==> src/rtl/ysyx_25030093_axi_pkg.sv <==
// rtl/ysyx_25030093_axi_pkg.sv - shared types and AXI encodings for the two-master arbiter
package ysyx_25030093_axi_pkg;

  typedef enum logic [1:0] {
    R_IDLE = 2'd0,
    R_M0   = 2'd1,
    R_M1   = 2'd2
  } rd_state_e;

  typedef enum logic {
    W_IDLE = 1'b0,
    W_BUSY = 1'b1
  } wr_state_e;

  localparam logic [1:0] BURST_INCR = 2'b01;
  localparam logic [1:0] RESP_OKAY  = 2'b00;
  localparam logic [2:0] SIZE_B     = 3'd0;
  localparam logic [2:0] SIZE_H     = 3'd1;
  localparam logic [2:0] SIZE_W     = 3'd2;

endpackage

==> src/rtl/ysyx_25030093_rr_arb2.sv <==
// rtl/ysyx_25030093_rr_arb2.sv - two-way round-robin grant with last-winner memory
module ysyx_25030093_rr_arb2 (
  input  logic       clock,
  input  logic       reset,
  input  logic [1:0] req,
  input  logic       advance,
  output logic [1:0] grant
);

  // 0 means requester 0 won most recently; reset to 1 so requester 0 wins the first tie
  logic last_grant;

  // one-hot grant: a lone requester wins, a tie goes to whoever did not win last
  always_comb begin
    grant = req;
    if (req == 2'b11) begin
      grant = last_grant ? 2'b01 : 2'b10;
    end
  end

  // remember the winner whenever the owner accepts a grant
  always_ff @(posedge clock) begin
    if (!reset) begin
      last_grant <= 1'b1;
    end else if (advance && (req != 2'b00)) begin
      last_grant <= grant[1];
    end
  end

endmodule

==> src/rtl/ysyx_25030093_axi_arbiter.sv <==
// rtl/ysyx_25030093_axi_arbiter.sv - IFU/LSU to memory AXI4 arbiter, one read and one write in flight
module ysyx_25030093_axi_arbiter
  import ysyx_25030093_axi_pkg::*;
#(
  parameter int ADDR_W = 32,
  parameter int DATA_W = 32,
  parameter int ID_W   = 4
) (
  input  logic                clock,
  input  logic                reset,
  // m0: instruction fetch, read only
  input  logic                m0_arvalid,
  output logic                m0_arready,
  input  logic [ADDR_W-1:0]   m0_araddr,
  input  logic [ID_W-1:0]     m0_arid,
  input  logic [7:0]          m0_arlen,
  input  logic [2:0]          m0_arsize,
  input  logic [1:0]          m0_arburst,
  output logic                m0_rvalid,
  input  logic                m0_rready,
  output logic [DATA_W-1:0]   m0_rdata,
  output logic [1:0]          m0_rresp,
  output logic [ID_W-1:0]     m0_rid,
  output logic                m0_rlast,
  // m1: load/store unit
  input  logic                m1_arvalid,
  output logic                m1_arready,
  input  logic [ADDR_W-1:0]   m1_araddr,
  input  logic [ID_W-1:0]     m1_arid,
  input  logic [7:0]          m1_arlen,
  input  logic [2:0]          m1_arsize,
  input  logic [1:0]          m1_arburst,
  output logic                m1_rvalid,
  input  logic                m1_rready,
  output logic [DATA_W-1:0]   m1_rdata,
  output logic [1:0]          m1_rresp,
  output logic [ID_W-1:0]     m1_rid,
  output logic                m1_rlast,
  input  logic                m1_awvalid,
  output logic                m1_awready,
  input  logic [ADDR_W-1:0]   m1_awaddr,
  input  logic [ID_W-1:0]     m1_awid,
  input  logic [7:0]          m1_awlen,
  input  logic [2:0]          m1_awsize,
  input  logic [1:0]          m1_awburst,
  input  logic                m1_wvalid,
  output logic                m1_wready,
  input  logic [DATA_W-1:0]   m1_wdata,
  input  logic [DATA_W/8-1:0] m1_wstrb,
  input  logic                m1_wlast,
  output logic                m1_bvalid,
  input  logic                m1_bready,
  output logic [1:0]          m1_bresp,
  output logic [ID_W-1:0]     m1_bid,
  // slave side toward memory
  output logic                s_arvalid,
  input  logic                s_arready,
  output logic [ADDR_W-1:0]   s_araddr,
  output logic [ID_W-1:0]     s_arid,
  output logic [7:0]          s_arlen,
  output logic [2:0]          s_arsize,
  output logic [1:0]          s_arburst,
  input  logic                s_rvalid,
  output logic                s_rready,
  input  logic [DATA_W-1:0]   s_rdata,
  input  logic [1:0]          s_rresp,
  input  logic [ID_W-1:0]     s_rid,
  input  logic                s_rlast,
  output logic                s_awvalid,
  input  logic                s_awready,
  output logic [ADDR_W-1:0]   s_awaddr,
  output logic [ID_W-1:0]     s_awid,
  output logic [7:0]          s_awlen,
  output logic [2:0]          s_awsize,
  output logic [1:0]          s_awburst,
  output logic                s_wvalid,
  input  logic                s_wready,
  output logic [DATA_W-1:0]   s_wdata,
  output logic [DATA_W/8-1:0] s_wstrb,
  output logic                s_wlast,
  input  logic                s_bvalid,
  output logic                s_bready,
  input  logic [1:0]          s_bresp,
  input  logic [ID_W-1:0]     s_bid
);

  rd_state_e rd_state, rd_next;
  wr_state_e wr_state, wr_next;
  logic       ar_done, aw_done, w_done;
  logic [1:0] arb_req, arb_grant;
  logic       arb_advance, sel_m1, r_done;
  logic       aw_hs, w_hs, b_hs, w_busy;

  assign arb_req = {m1_arvalid, m0_arvalid};

  ysyx_25030093_rr_arb2 u_rd_arb (
    .clock   (clock),
    .reset   (reset),
    .req     (arb_req),
    .advance (arb_advance),
    .grant   (arb_grant)
  );

  // AR payload follows the owner; valid is gated separately so payload muxing is free
  assign sel_m1    = (rd_state == R_M1);
  assign s_araddr  = sel_m1 ? m1_araddr  : m0_araddr;
  assign s_arid    = sel_m1 ? m1_arid    : m0_arid;
  assign s_arlen   = sel_m1 ? m1_arlen   : m0_arlen;
  assign s_arsize  = sel_m1 ? m1_arsize  : m0_arsize;
  assign s_arburst = sel_m1 ? m1_arburst : m0_arburst;

  // R payload fans out to both masters; only the owner ever sees rvalid
  assign m0_rdata = s_rdata;
  assign m0_rresp = s_rresp;
  assign m0_rid   = s_rid;
  assign m0_rlast = s_rlast;
  assign m1_rdata = s_rdata;
  assign m1_rresp = s_rresp;
  assign m1_rid   = s_rid;
  assign m1_rlast = s_rlast;

  assign r_done = s_rvalid & s_rready & s_rlast;

  // read state register
  always_ff @(posedge clock) begin
    if (!reset) rd_state <= R_IDLE;
    else        rd_state <= rd_next;
  end

  // read next-state and handshake routing; a grant holds until the last R beat
  always_comb begin
    rd_next     = rd_state;
    arb_advance = 1'b0;
    s_arvalid   = 1'b0;
    s_rready    = 1'b0;
    m0_arready  = 1'b0;
    m1_arready  = 1'b0;
    m0_rvalid   = 1'b0;
    m1_rvalid   = 1'b0;
    case (rd_state)
      R_IDLE: begin
        arb_advance = 1'b1;
        if (arb_grant[0])      rd_next = R_M0;
        else if (arb_grant[1]) rd_next = R_M1;
      end
      R_M0: begin
        s_arvalid  = m0_arvalid & ~ar_done;
        m0_arready = s_arready & ~ar_done;
        m0_rvalid  = s_rvalid;
        s_rready   = m0_rready;
        if (s_rvalid && m0_rready && s_rlast) rd_next = R_IDLE;
      end
      R_M1: begin
        s_arvalid  = m1_arvalid & ~ar_done;
        m1_arready = s_arready & ~ar_done;
        m1_rvalid  = s_rvalid;
        s_rready   = m1_rready;
        if (s_rvalid && m1_rready && s_rlast) rd_next = R_IDLE;
      end
      default: rd_next = R_IDLE;
    endcase
  end

  // ar_done blocks a second AR from the owner; finishing the burst wins over a same-cycle AR
  always_ff @(posedge clock) begin
    if (!reset) begin
      ar_done <= 1'b0;
    end else if ((rd_state != R_IDLE) && r_done) begin
      ar_done <= 1'b0;
    end else if (s_arvalid && s_arready) begin
      ar_done <= 1'b1;
    end
  end

  // write path: AW/W pass through but each may hand off only once per B
  assign s_awvalid  = m1_awvalid & ~aw_done;
  assign m1_awready = s_awready & ~aw_done;
  assign s_awaddr   = m1_awaddr;
  assign s_awid     = m1_awid;
  assign s_awlen    = m1_awlen;
  assign s_awsize   = m1_awsize;
  assign s_awburst  = m1_awburst;
  assign s_wvalid   = m1_wvalid & ~w_done;
  assign m1_wready  = s_wready & ~w_done;
  assign s_wdata    = m1_wdata;
  assign s_wstrb    = m1_wstrb;
  assign s_wlast    = m1_wlast;
  assign m1_bvalid  = s_bvalid;
  assign s_bready   = m1_bready;
  assign m1_bresp   = s_bresp;
  assign m1_bid     = s_bid;

  assign aw_hs  = s_awvalid & s_awready;
  assign w_hs   = s_wvalid & s_wready;
  assign b_hs   = s_bvalid & s_bready;
  assign w_busy = (wr_state == W_BUSY);

  // write state register
  always_ff @(posedge clock) begin
    if (!reset) wr_state <= W_IDLE;
    else        wr_state <= wr_next;
  end

  // write next-state: busy from the first AW or W handshake until B
  always_comb begin
    wr_next = wr_state;
    case (wr_state)
      W_IDLE:  if (aw_hs || w_hs) wr_next = W_BUSY;
      W_BUSY:  if (b_hs)          wr_next = W_IDLE;
      default: wr_next = W_IDLE;
    endcase
  end

  // per-channel done flags, released together when the response retires
  always_ff @(posedge clock) begin
    if (!reset) begin
      aw_done <= 1'b0;
      w_done  <= 1'b0;
    end else if (w_busy && b_hs) begin
      aw_done <= 1'b0;
      w_done  <= 1'b0;
    end else begin
      if (aw_hs) aw_done <= 1'b1;
      if (w_hs)  w_done  <= 1'b1;
    end
  end

endmodule

==> config.mk <==
export PLATFORM = ihp-sg13g2
export DESIGN_NAME = ysyx_25030093_axi_arbiter
export DESIGN_NICKNAME = d
export VERILOG_FILES = /design/src/rtl/ysyx_25030093_axi_pkg.sv /design/src/rtl/ysyx_25030093_rr_arb2.sv /design/src/rtl/ysyx_25030093_axi_arbiter.sv
export SDC_FILE = /design/constraint.sdc
export NUM_CORES = 1
export LEC_CHECK = 0
export BUFFER_PORTS_ARGS = -buffer_cell sg13g2_buf_2
export CAP_MARGIN = 20
export CORE_AREA = 20 20 142 145
export DETAILED_ROUTE_END_ITERATION = 10
export DIE_AREA = 0 0 162 165
export GPL_ROUTABILITY_DRIVEN = 0
export PLACE_DENSITY = 0.74
export SLEW_MARGIN = 20
export SYNTH_ARGS = -nofsm -noshare
export SYNTH_HDL_FRONTEND = slang
export SYNTH_SLANG_ARGS = --single-unit
==> constraint.sdc <==
create_clock -name clock -period 0.8 [get_ports clock]
set_input_delay 0.08 -clock clock [delete_from_list [all_inputs] [get_ports clock]]
set_output_delay 0.08 -clock clock [all_outputs]
set_load 0.01 [all_outputs]
==> results of run 1 <==
timing repair:
item	4_1_cts	5_1_grt
setup buffers	4	2
pin swaps	2	2
endpoints found under the hold margin	0	0
gates resized for setup	25	18
cloned	0	0
endpoints found under the setup margin	56	57
flip-flops by register name (all words and copies together), names as in the netlist:
register	count
ar_done	1
w_busy	1
u_rd_arb.last_grant	1
aw_done	1
w_done	1
rd_state	2
cells by family after synthesis:
kind of cell    Yosys count  share of synthesized area
compound gates           11                     0.0363
simple gates             27                     0.0818
flops                     7                      0.109
mux                      49                      0.306
other cells               1                    0.00230
buf+inv                 185                      0.465
routing by layer:
layer / wire, µm / vias to the layer above / GRT usage
Metal5: 0 / - / 0
Metal4: 215 / 0 / 0.00350
Metal1: - / 791 / -
Metal3: 7640 / 45 / 0.126
Metal2: 5420 / 905 / 0.0987
through the flow:
| step | instances | setup TNS (ns) | utilization | area [µm²] |
|---|---|---|---|---|
| 2_1_floorplan | 286 | -0.0277 | - | 3190 |
| 3_3_place_gp | 299 | -2.77 | 0.240 | 3530 |
| 3_5_place_dp | 299 | -3.16 | 0.240 | 3530 |
| 4_1_cts | 307 | -11.84 | 0.262 | 3850 |
| 5_1_grt | 308 | -12.34 | 0.276 | 4050 |
| 6_report | 308 | -9.75 | 0.276 | 4050 |
power by group through the flow:
stage | Clock (µW) | Sequential [µW] | Combinational (µW)
5_1_grt | 255 | 519 | 1120
3_5_place_dp | 0 | 519 | 865
2_1_floorplan | 0 | 517 | 723
3_3_place_gp | 0 | 519 | 850
4_1_cts | 242 | 516 | 980
6_report | 236 | 517 | 1060
layout make-up:
class	count	area [µm²]
inverters	5	27.2
tie cells	7	50.8
fillers	1012	10600
multi-input cells	87	1360
clock buffers	3	43.5
flip-flops and latches	7	345
clock inverters	1	5.44
repair buffers	198	2220
path summary, 6_finish.rpt:
check | start | to | slack [ns] | cells after the start
worst max-delay path | rd_state[0]$_SDFFE_PN0P_ | s_araddr[11] | -0.20 | 5
worst min-delay path | reset | u_rd_arb.last_grant$_SDFFE_PN1P_ | 0.09 | 2
worst max register to register | rd_state[0]$_SDFFE_PN0P_ | ar_done$_SDFFE_PP0P_ | -0.14 | 6
worst min register to register | w_done$_SDFFE_PP0P_ | w_done$_SDFFE_PP0P_ | 0.31 | 2
placed cells by master, fill, tap and decap left out, types with 4 or more instances in the layout:
cell type / netlist / routed
nor2b_1: 5 / 4
inv_1: 5 / 6
buf_8: 8 / 22
a21oi_1: 6 / 5
buf_4: 0 / 5
mux2_1: 8 / 8
mux2_2: 41 / 41
dfrbpq_1: 7 / 6
buf_1: 172 / 9
nor2_1: 5 / 5
buf_2: 0 / 162
tiehi: 1 / 7
critical path, cell delays in order (launching register included):
cell and delay (ns):
dfrbpq_2 0.19, nand2b_2 0.10, buf_8 0.11, buf_8 0.09
mux2_2 0.18, buf_2 0.09
==> impl_metrics.toml, run 1 <==
[sta]
grt_setup_unrepaired = "yes"
finalWorstSetupSlack_ns = -0.204
worstMarginPinSlew_ns = 0.137
min_period_over_period = 1.25
hold_ws_ns = 0.0852
setup_viol = 56
finalHoldViolCount = 0
drv_slew = 0
period_needed_ns = 1.00
skew_ns = 0.00183
slew_headroom = 0.945
drv_fanout = 0
fmax_mhz = 996

[die]
die_x_um = 162
initial_utilization = 0.214
taps = 0
fp.dieH_um = 165
ioPinCount = 474
dieArea_mm2 = 0.0267
placeableCoreArea_mm2 = 0.0147
row_count = 32

[place]
hpwl_um = 11800
pre_cts_ws_ns = -0.0866
io_buffers = 175

[route]
vias_per_cell = 5.65
vias = 1741
drc = 0
wire_per_inst_um = 43.1
routed_wl_um = 13300
first_iter_violations = 73
detail-route-antenna-nets = 0
first_pass_iters = 4

[pwr]
cellPowerDensity_mw_per_mm2 = 448
clkPwrFrac = 0.130
ir_worst_vdd_mv = 3.28
p_int_uw = 1330
power_frac_seq = 0.285
p_sw_uw = 480
finalPower_uw = 1820
combPwrFrac = 0.585
switching_share = 0.264
leakage_uw = 0.703

[grt]
grt_max_degree = 9
grt_pass1_vias = 1929
grt_overflow_total = 0
grt_use_total = 0.0581
antenna_found_initial = 0
grt_pass1_wl_um = 16600

[setup_path]
cp.arrival_ns = 0.92
crit_required_ns = 0.72
worstPathMaxFanout = 8
cp-start-kind = "flip-flop"
endpoint_kind = "output pin"
crit_type = "flip-flop to output pin"

[logic_synthesis]
synth_ff_type = "dfrbpq_1"
ys_top_cells_by_count = "172 x buf_1, 41 x mux2_2, 8 x buf_8, 8 x mux2_1, 7 x dfrbpq_1"
synth_cells = 280
synthDistinctLibCells = 21
yosysTopAreaCellShare = 0.396
synth_seq_area_share = 0.109
netlist_top_cells_area = "buf_1 40%, mux2_2 26%, dfrbpq_1 11%, buf_8 6.0%, mux2_1 4.6%"
synth.most_common_cell = "buf_1"
synth_seq_cells = 7
ys_warn_count = 1
synth_top_area_cell = "buf_1"
synth_area_mm2 = 0.00315
avgSynthCellArea_um2 = 11.2

[clock_tree]
clock-sinks = 7
clock_latency_ns = 0.16
cts_tree = "done"
cts_root_buf = "buf_4"
clkSlewWorstSetupHoldPaths_ns = 0.04
cts_buffer_depth = 2
postCtsHoldBufs = 0
cts_made_buffers = 3
htree_levels = 1

[run_status]
status = "complete, but fails checks"
violations = "setup timing"

[worst_hold_path]
hold_class = "input pin to flip-flop"

[job]
cap_violations = 0

[layout]
nNetsFinal = 552
drive_gt1_frac = 0.773
syn_to_final_growth_pct = 28.5
diodes = 0
No activity file was read; power rests on OpenSTA's default activity.
==> inputs of run 2 (changes only) <==
--- a/config.mk
+++ b/config.mk
@@ -14,2 +14,3 @@
 export PLACE_DENSITY = 0.74
+export SETUP_SLACK_MARGIN = 0.3
 export SLEW_MARGIN = 20
==> constraint.sdc (replaced) <==
create_clock -name clock -period 0.8 [get_ports clock]
set_input_delay 0.2 -clock clock [delete_from_list [all_inputs] [get_ports clock]]
set_output_delay 0.2 -clock clock [all_outputs]
set_load 0.01 [all_outputs]
==> run 2 against run 1 <==
Compared with the run above: the run still ends with setup timing unresolved; worst hold slack improved by 0.11 ns; clock power shrank 7%; die area unchanged; first-iteration DRC count rose by 32%; highest routed layer is now Metal5; core utilization up 2.9 points; sequential share of layout area is 0.73 points lower; routed wire length fell by 0.57%; critical endpoint is now s_araddr[7]; largest power group unchanged; final cell count is 0.97% higher; design area grew 10%; combinational power is 11% higher; setup slack got worse by 0.11 ns.
==> impl_metrics.toml, run 2 (same netlist as run 1, synthesis figures left out) <==
[die]
placeableCoreArea_mm2 = 0.0147
dieArea_mm2 = 0.0267
ioPinCount = 474
die_x_um = 162
fp.dieH_um = 165
taps = 0
row_count = 32
initial_utilization = 0.214

[layout]
n_fill_cell = 962
drive_gt1_frac = 0.823
final_common_cell = "buf_2"
top_register = "rd_state"
final_cell_mix = "152 x buf_2, 41 x mux2_2, 30 x buf_8"
diodes = 0
nNetsFinal = 555
largest_reg_flops = 2
final_cell_area_mm2 = 0.00447
syn_to_final_growth_pct = 42.0

[sta]
drv_slew = 0
setup_viol = 56
min_period_over_period = 1.39
period_needed_ns = 1.11
finalHoldViolCount = 0
fmax_mhz = 900
slew_headroom = 0.946
tns_ns = -15.46
drv_fanout = 0
finalWorstSetupSlack_ns = -0.312
worstMarginPinSlew_ns = 0.135
grt_setup_unrepaired = "yes"
skew_ns = 0.00208

[clock_tree]
cts_root_buf = "buf_4"
clkSlewWorstSetupHoldPaths_ns = 0.03
cts_made_buffers = 3
htree_levels = 1
clock-sinks = 7
clock_latency_ns = 0.16
cts_buffer_depth = 2
cts_tree = "done"

[grt]
grt_pass1_vias = 1983
grt_use_total = 0.0598
grt_max_degree = 9
grt_overflow_total = 0
antenna_found_initial = 0
grt_pass1_wl_um = 17000

[route]
vias = 1781
first_pass_iters = 4
wl_metal4_um = 283
wire_per_inst_um = 42.4
metal2Wirelength_um = 6150
wl_metal3_um = 6580
detail-route-antenna-nets = 0
routed_wl_um = 13200
first_iter_violations = 96
drc = 0
top_layer_used = "Metal5"
vias_per_cell = 5.73

[setup_path]
crit_type = "flip-flop to output pin"
crit_family = "buffers and inverters"
critPathSlowestCell = "dfrbpq_1"
crit_required_ns = 0.60
endpoint_kind = "output pin"
crit_top_cell = "buf_8"
crit_chain = "nand2b_2 > buf_8 > buf_8 > mux2_2 > buf_2"
cp-start-kind = "flip-flop"
worstPathMaxFanout = 8
max_stage_delay_ns = 0.18
path_buf_inv = 3
cp.arrival_ns = 0.91

[run_status]
violations = "setup timing"
status = "complete, but fails checks"

[place]
placed_area_mm2 = 0.00361
io_buffers = 175
hpwl_um = 11800

[pwr]
leakage_uw = 0.694
ir_worst_vdd_mv = 4.77
cellPowerDensity_mw_per_mm2 = 429

[job]
cap_violations = 0

[worst_hold_path]
hold_class = "input pin to flip-flop"
-- run 2: changes by cell type in the layout (fill, tap and decap cells not counted), moves of 4 or more --
cell / change
nor2b_2: +4
nor2_2: +4
nor2_1: -4
nor2b_1: -4
buf_2: -10
buf_16: +6
buf_8: +8
-- run 2: area by class of cell --
| type | count | area, µm² | share of cell area |
|---|---|---|---|
| multi-input combinational | 87 | 1420 | 0.318 |
| tie | 7 | 50.8 | 0.0114 |
| inverter | 5 | 27.2 | 0.00609 |
| clock buffer | 3 | 43.5 | 0.00974 |
| timing repair buffer | 201 | 2570 | 0.576 |
| clock inverter | 1 | 5.44 | 0.00122 |
| sequential | 7 | 348 | 0.0779 |
-- run 2: what timing repair did --
action	CTS	global route
setup buffers	9	0
hold buffers	0	0
resized for setup	48	17
pin swaps	4	5
setup endpoints to repair	70	70
-- run 2: final timing paths --
path         cells past startpoint  slack [ns]                                to                              from
min reg2reg                      2        0.32  u_rd_arb.last_grant$_SDFFE_PN1P_  u_rd_arb.last_grant$_SDFFE_PN1P_
min                              2        0.19  u_rd_arb.last_grant$_SDFFE_PN1P_                             reset
max                              5       -0.31                       s_araddr[7]          rd_state[0]$_SDFFE_PN0P_
max reg2reg                      6       -0.16              ar_done$_SDFFE_PP0P_          rd_state[0]$_SDFFE_PN0P_
-- run 2: metal layers --
| metal | global-route usage | vias up |
|---|---|---|
| Metal1 | - | 801 |
| Metal2 | 0.118 | 922 |
| Metal3 | 0.113 | 50 |
| Metal4 | 0.00525 | 8 |
| Metal5 | 0.00345 | - |
-- run 2: power by group --
| group | switching (µW) | internal [µW] |
|---|---|---|
| combinational | 392 | 784 |
| sequential | 14.6 | 508 |
| clock | 78.8 | 140 |
-- run 2: through the flow --
| stage | utilization | setup slack (ns) | hold slack (ns) | cells | total power [µW] |
|---|---|---|---|---|---|
| 2_1_floorplan | - | -0.0903 | 0.265 | 286 | 1250 |
| 3_3_place_gp | 0.245 | -0.214 | 0.308 | 298 | 1390 |
| 3_5_place_dp | 0.245 | -0.242 | 0.322 | 298 | 1410 |
| 4_1_cts | 0.295 | -0.363 | 0.188 | 311 | 1870 |
| 5_1_grt | 0.304 | -0.381 | 0.187 | 311 | 2010 |
| 6_report | 0.304 | -0.312 | 0.192 | 311 | 1920 |
==> inputs of run 3 (changes only) <==
- ABC_AREA: unset -> 1
- CORE_AREA: 20 20 142 145 -> 20 20 141 144
- DIE_AREA: 0 0 162 165 -> 0 0 161 164
==> run 3 against run 2 <==
Compared with the run above: the flow still finishes with violations (setup timing); area after synthesis fell by 1.9%; fmax fell by 7.4%; sequential power rose by 2%; synthesized cell count rose by 5.4%; register-to-register slack improved by 0.08 ns; non-clock buffer count rose by 8; critical path depth rose by 2; flip-flop and latch count did not move; design area fell by 3.9%; first-iteration DRC count fell by 4.2%; combinational power fell by 7%; critical endpoint is now s_arsize[0].
==> impl_metrics.toml, run 3 <==
[setup_path]
worstPathMaxFanout = 8
crit_required_ns = 0.60
worstRegToRegCells = 9
cp-start-kind = "flip-flop"
startpoint = "rd_state[1]$_SDFFE_PN0P_"
endpoint_kind = "output pin"
reg2reg_from = "rd_state[1]$_SDFFE_PN0P_"
crit_type = "flip-flop to output pin"
cp.arrival_ns = 1.00

[sta]
worstMarginPinSlew_ns = 0.131
setup_viol = 58
drv_fanout = 0
slew_headroom = 0.948
min_period_over_period = 1.50
fmax_mhz = 833
finalWorstSetupSlack_ns = -0.400
period_needed_ns = 1.20
drv_slew = 0
finalHoldViolCount = 0
skew_ns = 0.0000558
grt_setup_unrepaired = "yes"
tns_ns = -19.55
hold_ws_ns = 0.219

[route]
vias_per_cell = 5.58
first_pass_iters = 4
metal2Wirelength_um = 6950
first_iter_violations = 92
detail-route-antenna-nets = 0
drc = 0
wire_per_inst_um = 45.5
vias = 1874
wl_metal4_um = 178
wl_metal3_um = 7740
routed_wl_um = 15300

[layout]
postLayoutCoreUtil = 0.295
drive_gt1_frac = 0.685
diodes = 0
final_cell_mix = "171 x buf_2, 48 x mux2_1, 15 x buf_1"
largest_reg_flops = 2
nNetsFinal = 580
syn_to_final_growth_pct = 39.2
top_register = "rd_state"
final_cell_area_mm2 = 0.00430
final_common_cell = "buf_2"
n_fill_cell = 1006

[grt]
grt_overflow_total = 0
antenna_found_initial = 0
grt_pass1_vias = 2095
grt_use_total = 0.0694
grt_pass1_wl_um = 19100
grt_max_degree = 9

[run_status]
status = "complete, but fails checks"
violations = "setup timing"

[logic_synthesis]
synth_seq_cells = 7
synth_ff_type = "dfrbpq_1"
ys_warn_count = 1
netlist_top_cells_area = "buf_1 40%, mux2_1 29%, dfrbpq_1 11%, buf_8 4.6%, nor2_1 3.3%"
avgSynthCellArea_um2 = 10.5
synth.most_common_cell = "buf_1"
synth_area_mm2 = 0.00309
synthDistinctLibCells = 17
synth_top_area_cell = "buf_1"
synth_seq_area_share = 0.111
yosysTopAreaCellShare = 0.404
synth_cells = 295
ys_top_cells_by_count = "172 x buf_1, 49 x mux2_1, 14 x inv_1, 14 x nor2_1"

[pwr]
ir_worst_vdd_mv = 12.8
leakage_uw = 0.683
cellPowerDensity_mw_per_mm2 = 432

[place]
pre_cts_ws_ns = -0.439
placed_area_mm2 = 0.00365
io_buffers = 175
hpwl_um = 13500

[clock_tree]
clock-sinks = 7
cts_root_buf = "buf_4"
clock_latency_ns = 0.16
clkSlewWorstSetupHoldPaths_ns = 0.03
cts_made_buffers = 3
htree_levels = 1
cts_tree = "done"
cts_buffer_depth = 2

[die]
ioPinCount = 474
dieArea_mm2 = 0.0264
initial_utilization = 0.212
taps = 0
die_x_um = 161
fp.dieH_um = 164
placeableCoreArea_mm2 = 0.0146
row_count = 32

[worst_hold_path]
hold_class = "input pin to flip-flop"
worstHoldPathCells = 2
hold_start = "reset"

[job]
cap_violations = 0
==> run 3: cell families after synthesis <==
family,Yosys count,synth area share
compound gates,8,0.0235
other cells,1,0.00235
buf+inv,194,0.480
simple gates,36,0.0951
mux,49,0.288
flops,7,0.111
==> run 3: timing repair <==
| action | in CTS | in global routing |
|---|---|---|
| hold buffers | 0 | 0 |
| pin swaps | 12 | 8 |
| endpoints found under the setup margin | 70 | 70 |
| resized for setup | 44 | 10 |
| setup buffers | 11 | 3 |
==> run 3: stage by stage <==
stage / power [µW] / std cells
2_1_floorplan: 1240 / 301
3_3_place_gp: 1420 / 317
3_5_place_dp: 1440 / 318
4_1_cts: 1830 / 333
5_1_grt: 1940 / 336
6_report: 1860 / 336
==> run 3: area by class of cell <==
class	count	area [µm²]	area share
Clock buffer	3	43.5	0.0101
Clock inverter	1	5.44	0.00127
Inverter	16	118	0.0274
Multi-Input combinational cell	93	1350	0.314
Sequential cell	7	350	0.0814
Tie cell	7	50.8	0.0118
Timing Repair Buffer	209	2380	0.554
==> run 3: per-layer routing <==
layer | part of all wire | vias to the layer above | global-route usage
Metal5 | 0.027 | - | 0.00773
Metal1 | - | 843 | -
Metal3 | 0.51 | 40 | 0.133
Metal4 | 0.012 | 10 | 0.00300
Metal2 | 0.45 | 981 | 0.131
==> run 3: worst paths after layout <==
kind                                            to  slack, ns
hold / removal    u_rd_arb.last_grant$_SDFFE_PN1P_       0.22
hold reg to reg               ar_done$_SDFFE_PP0P_       0.36
setup reg to reg              ar_done$_SDFFE_PP0P_      -0.08
setup / recovery                       s_arsize[0]      -0.40
==> run 3: worst max-delay path: stages (launching register included) <==
cell	delay [ns]
dfrbpq_2	0.20
inv_4	0.03
nor2_2	0.10
buf_8	0.11
buf_8	0.07
buf_16	0.07
mux2_1	0.16
buf_2	0.09
==> run 3: where the power goes <==
| part | switching, µW | internal, µW |
|---|---|---|
| clock | 83.6 | 141 |
| sequential | 18.1 | 515 |
| combinational | 421 | 679 |
| total | 523 | 1330 |
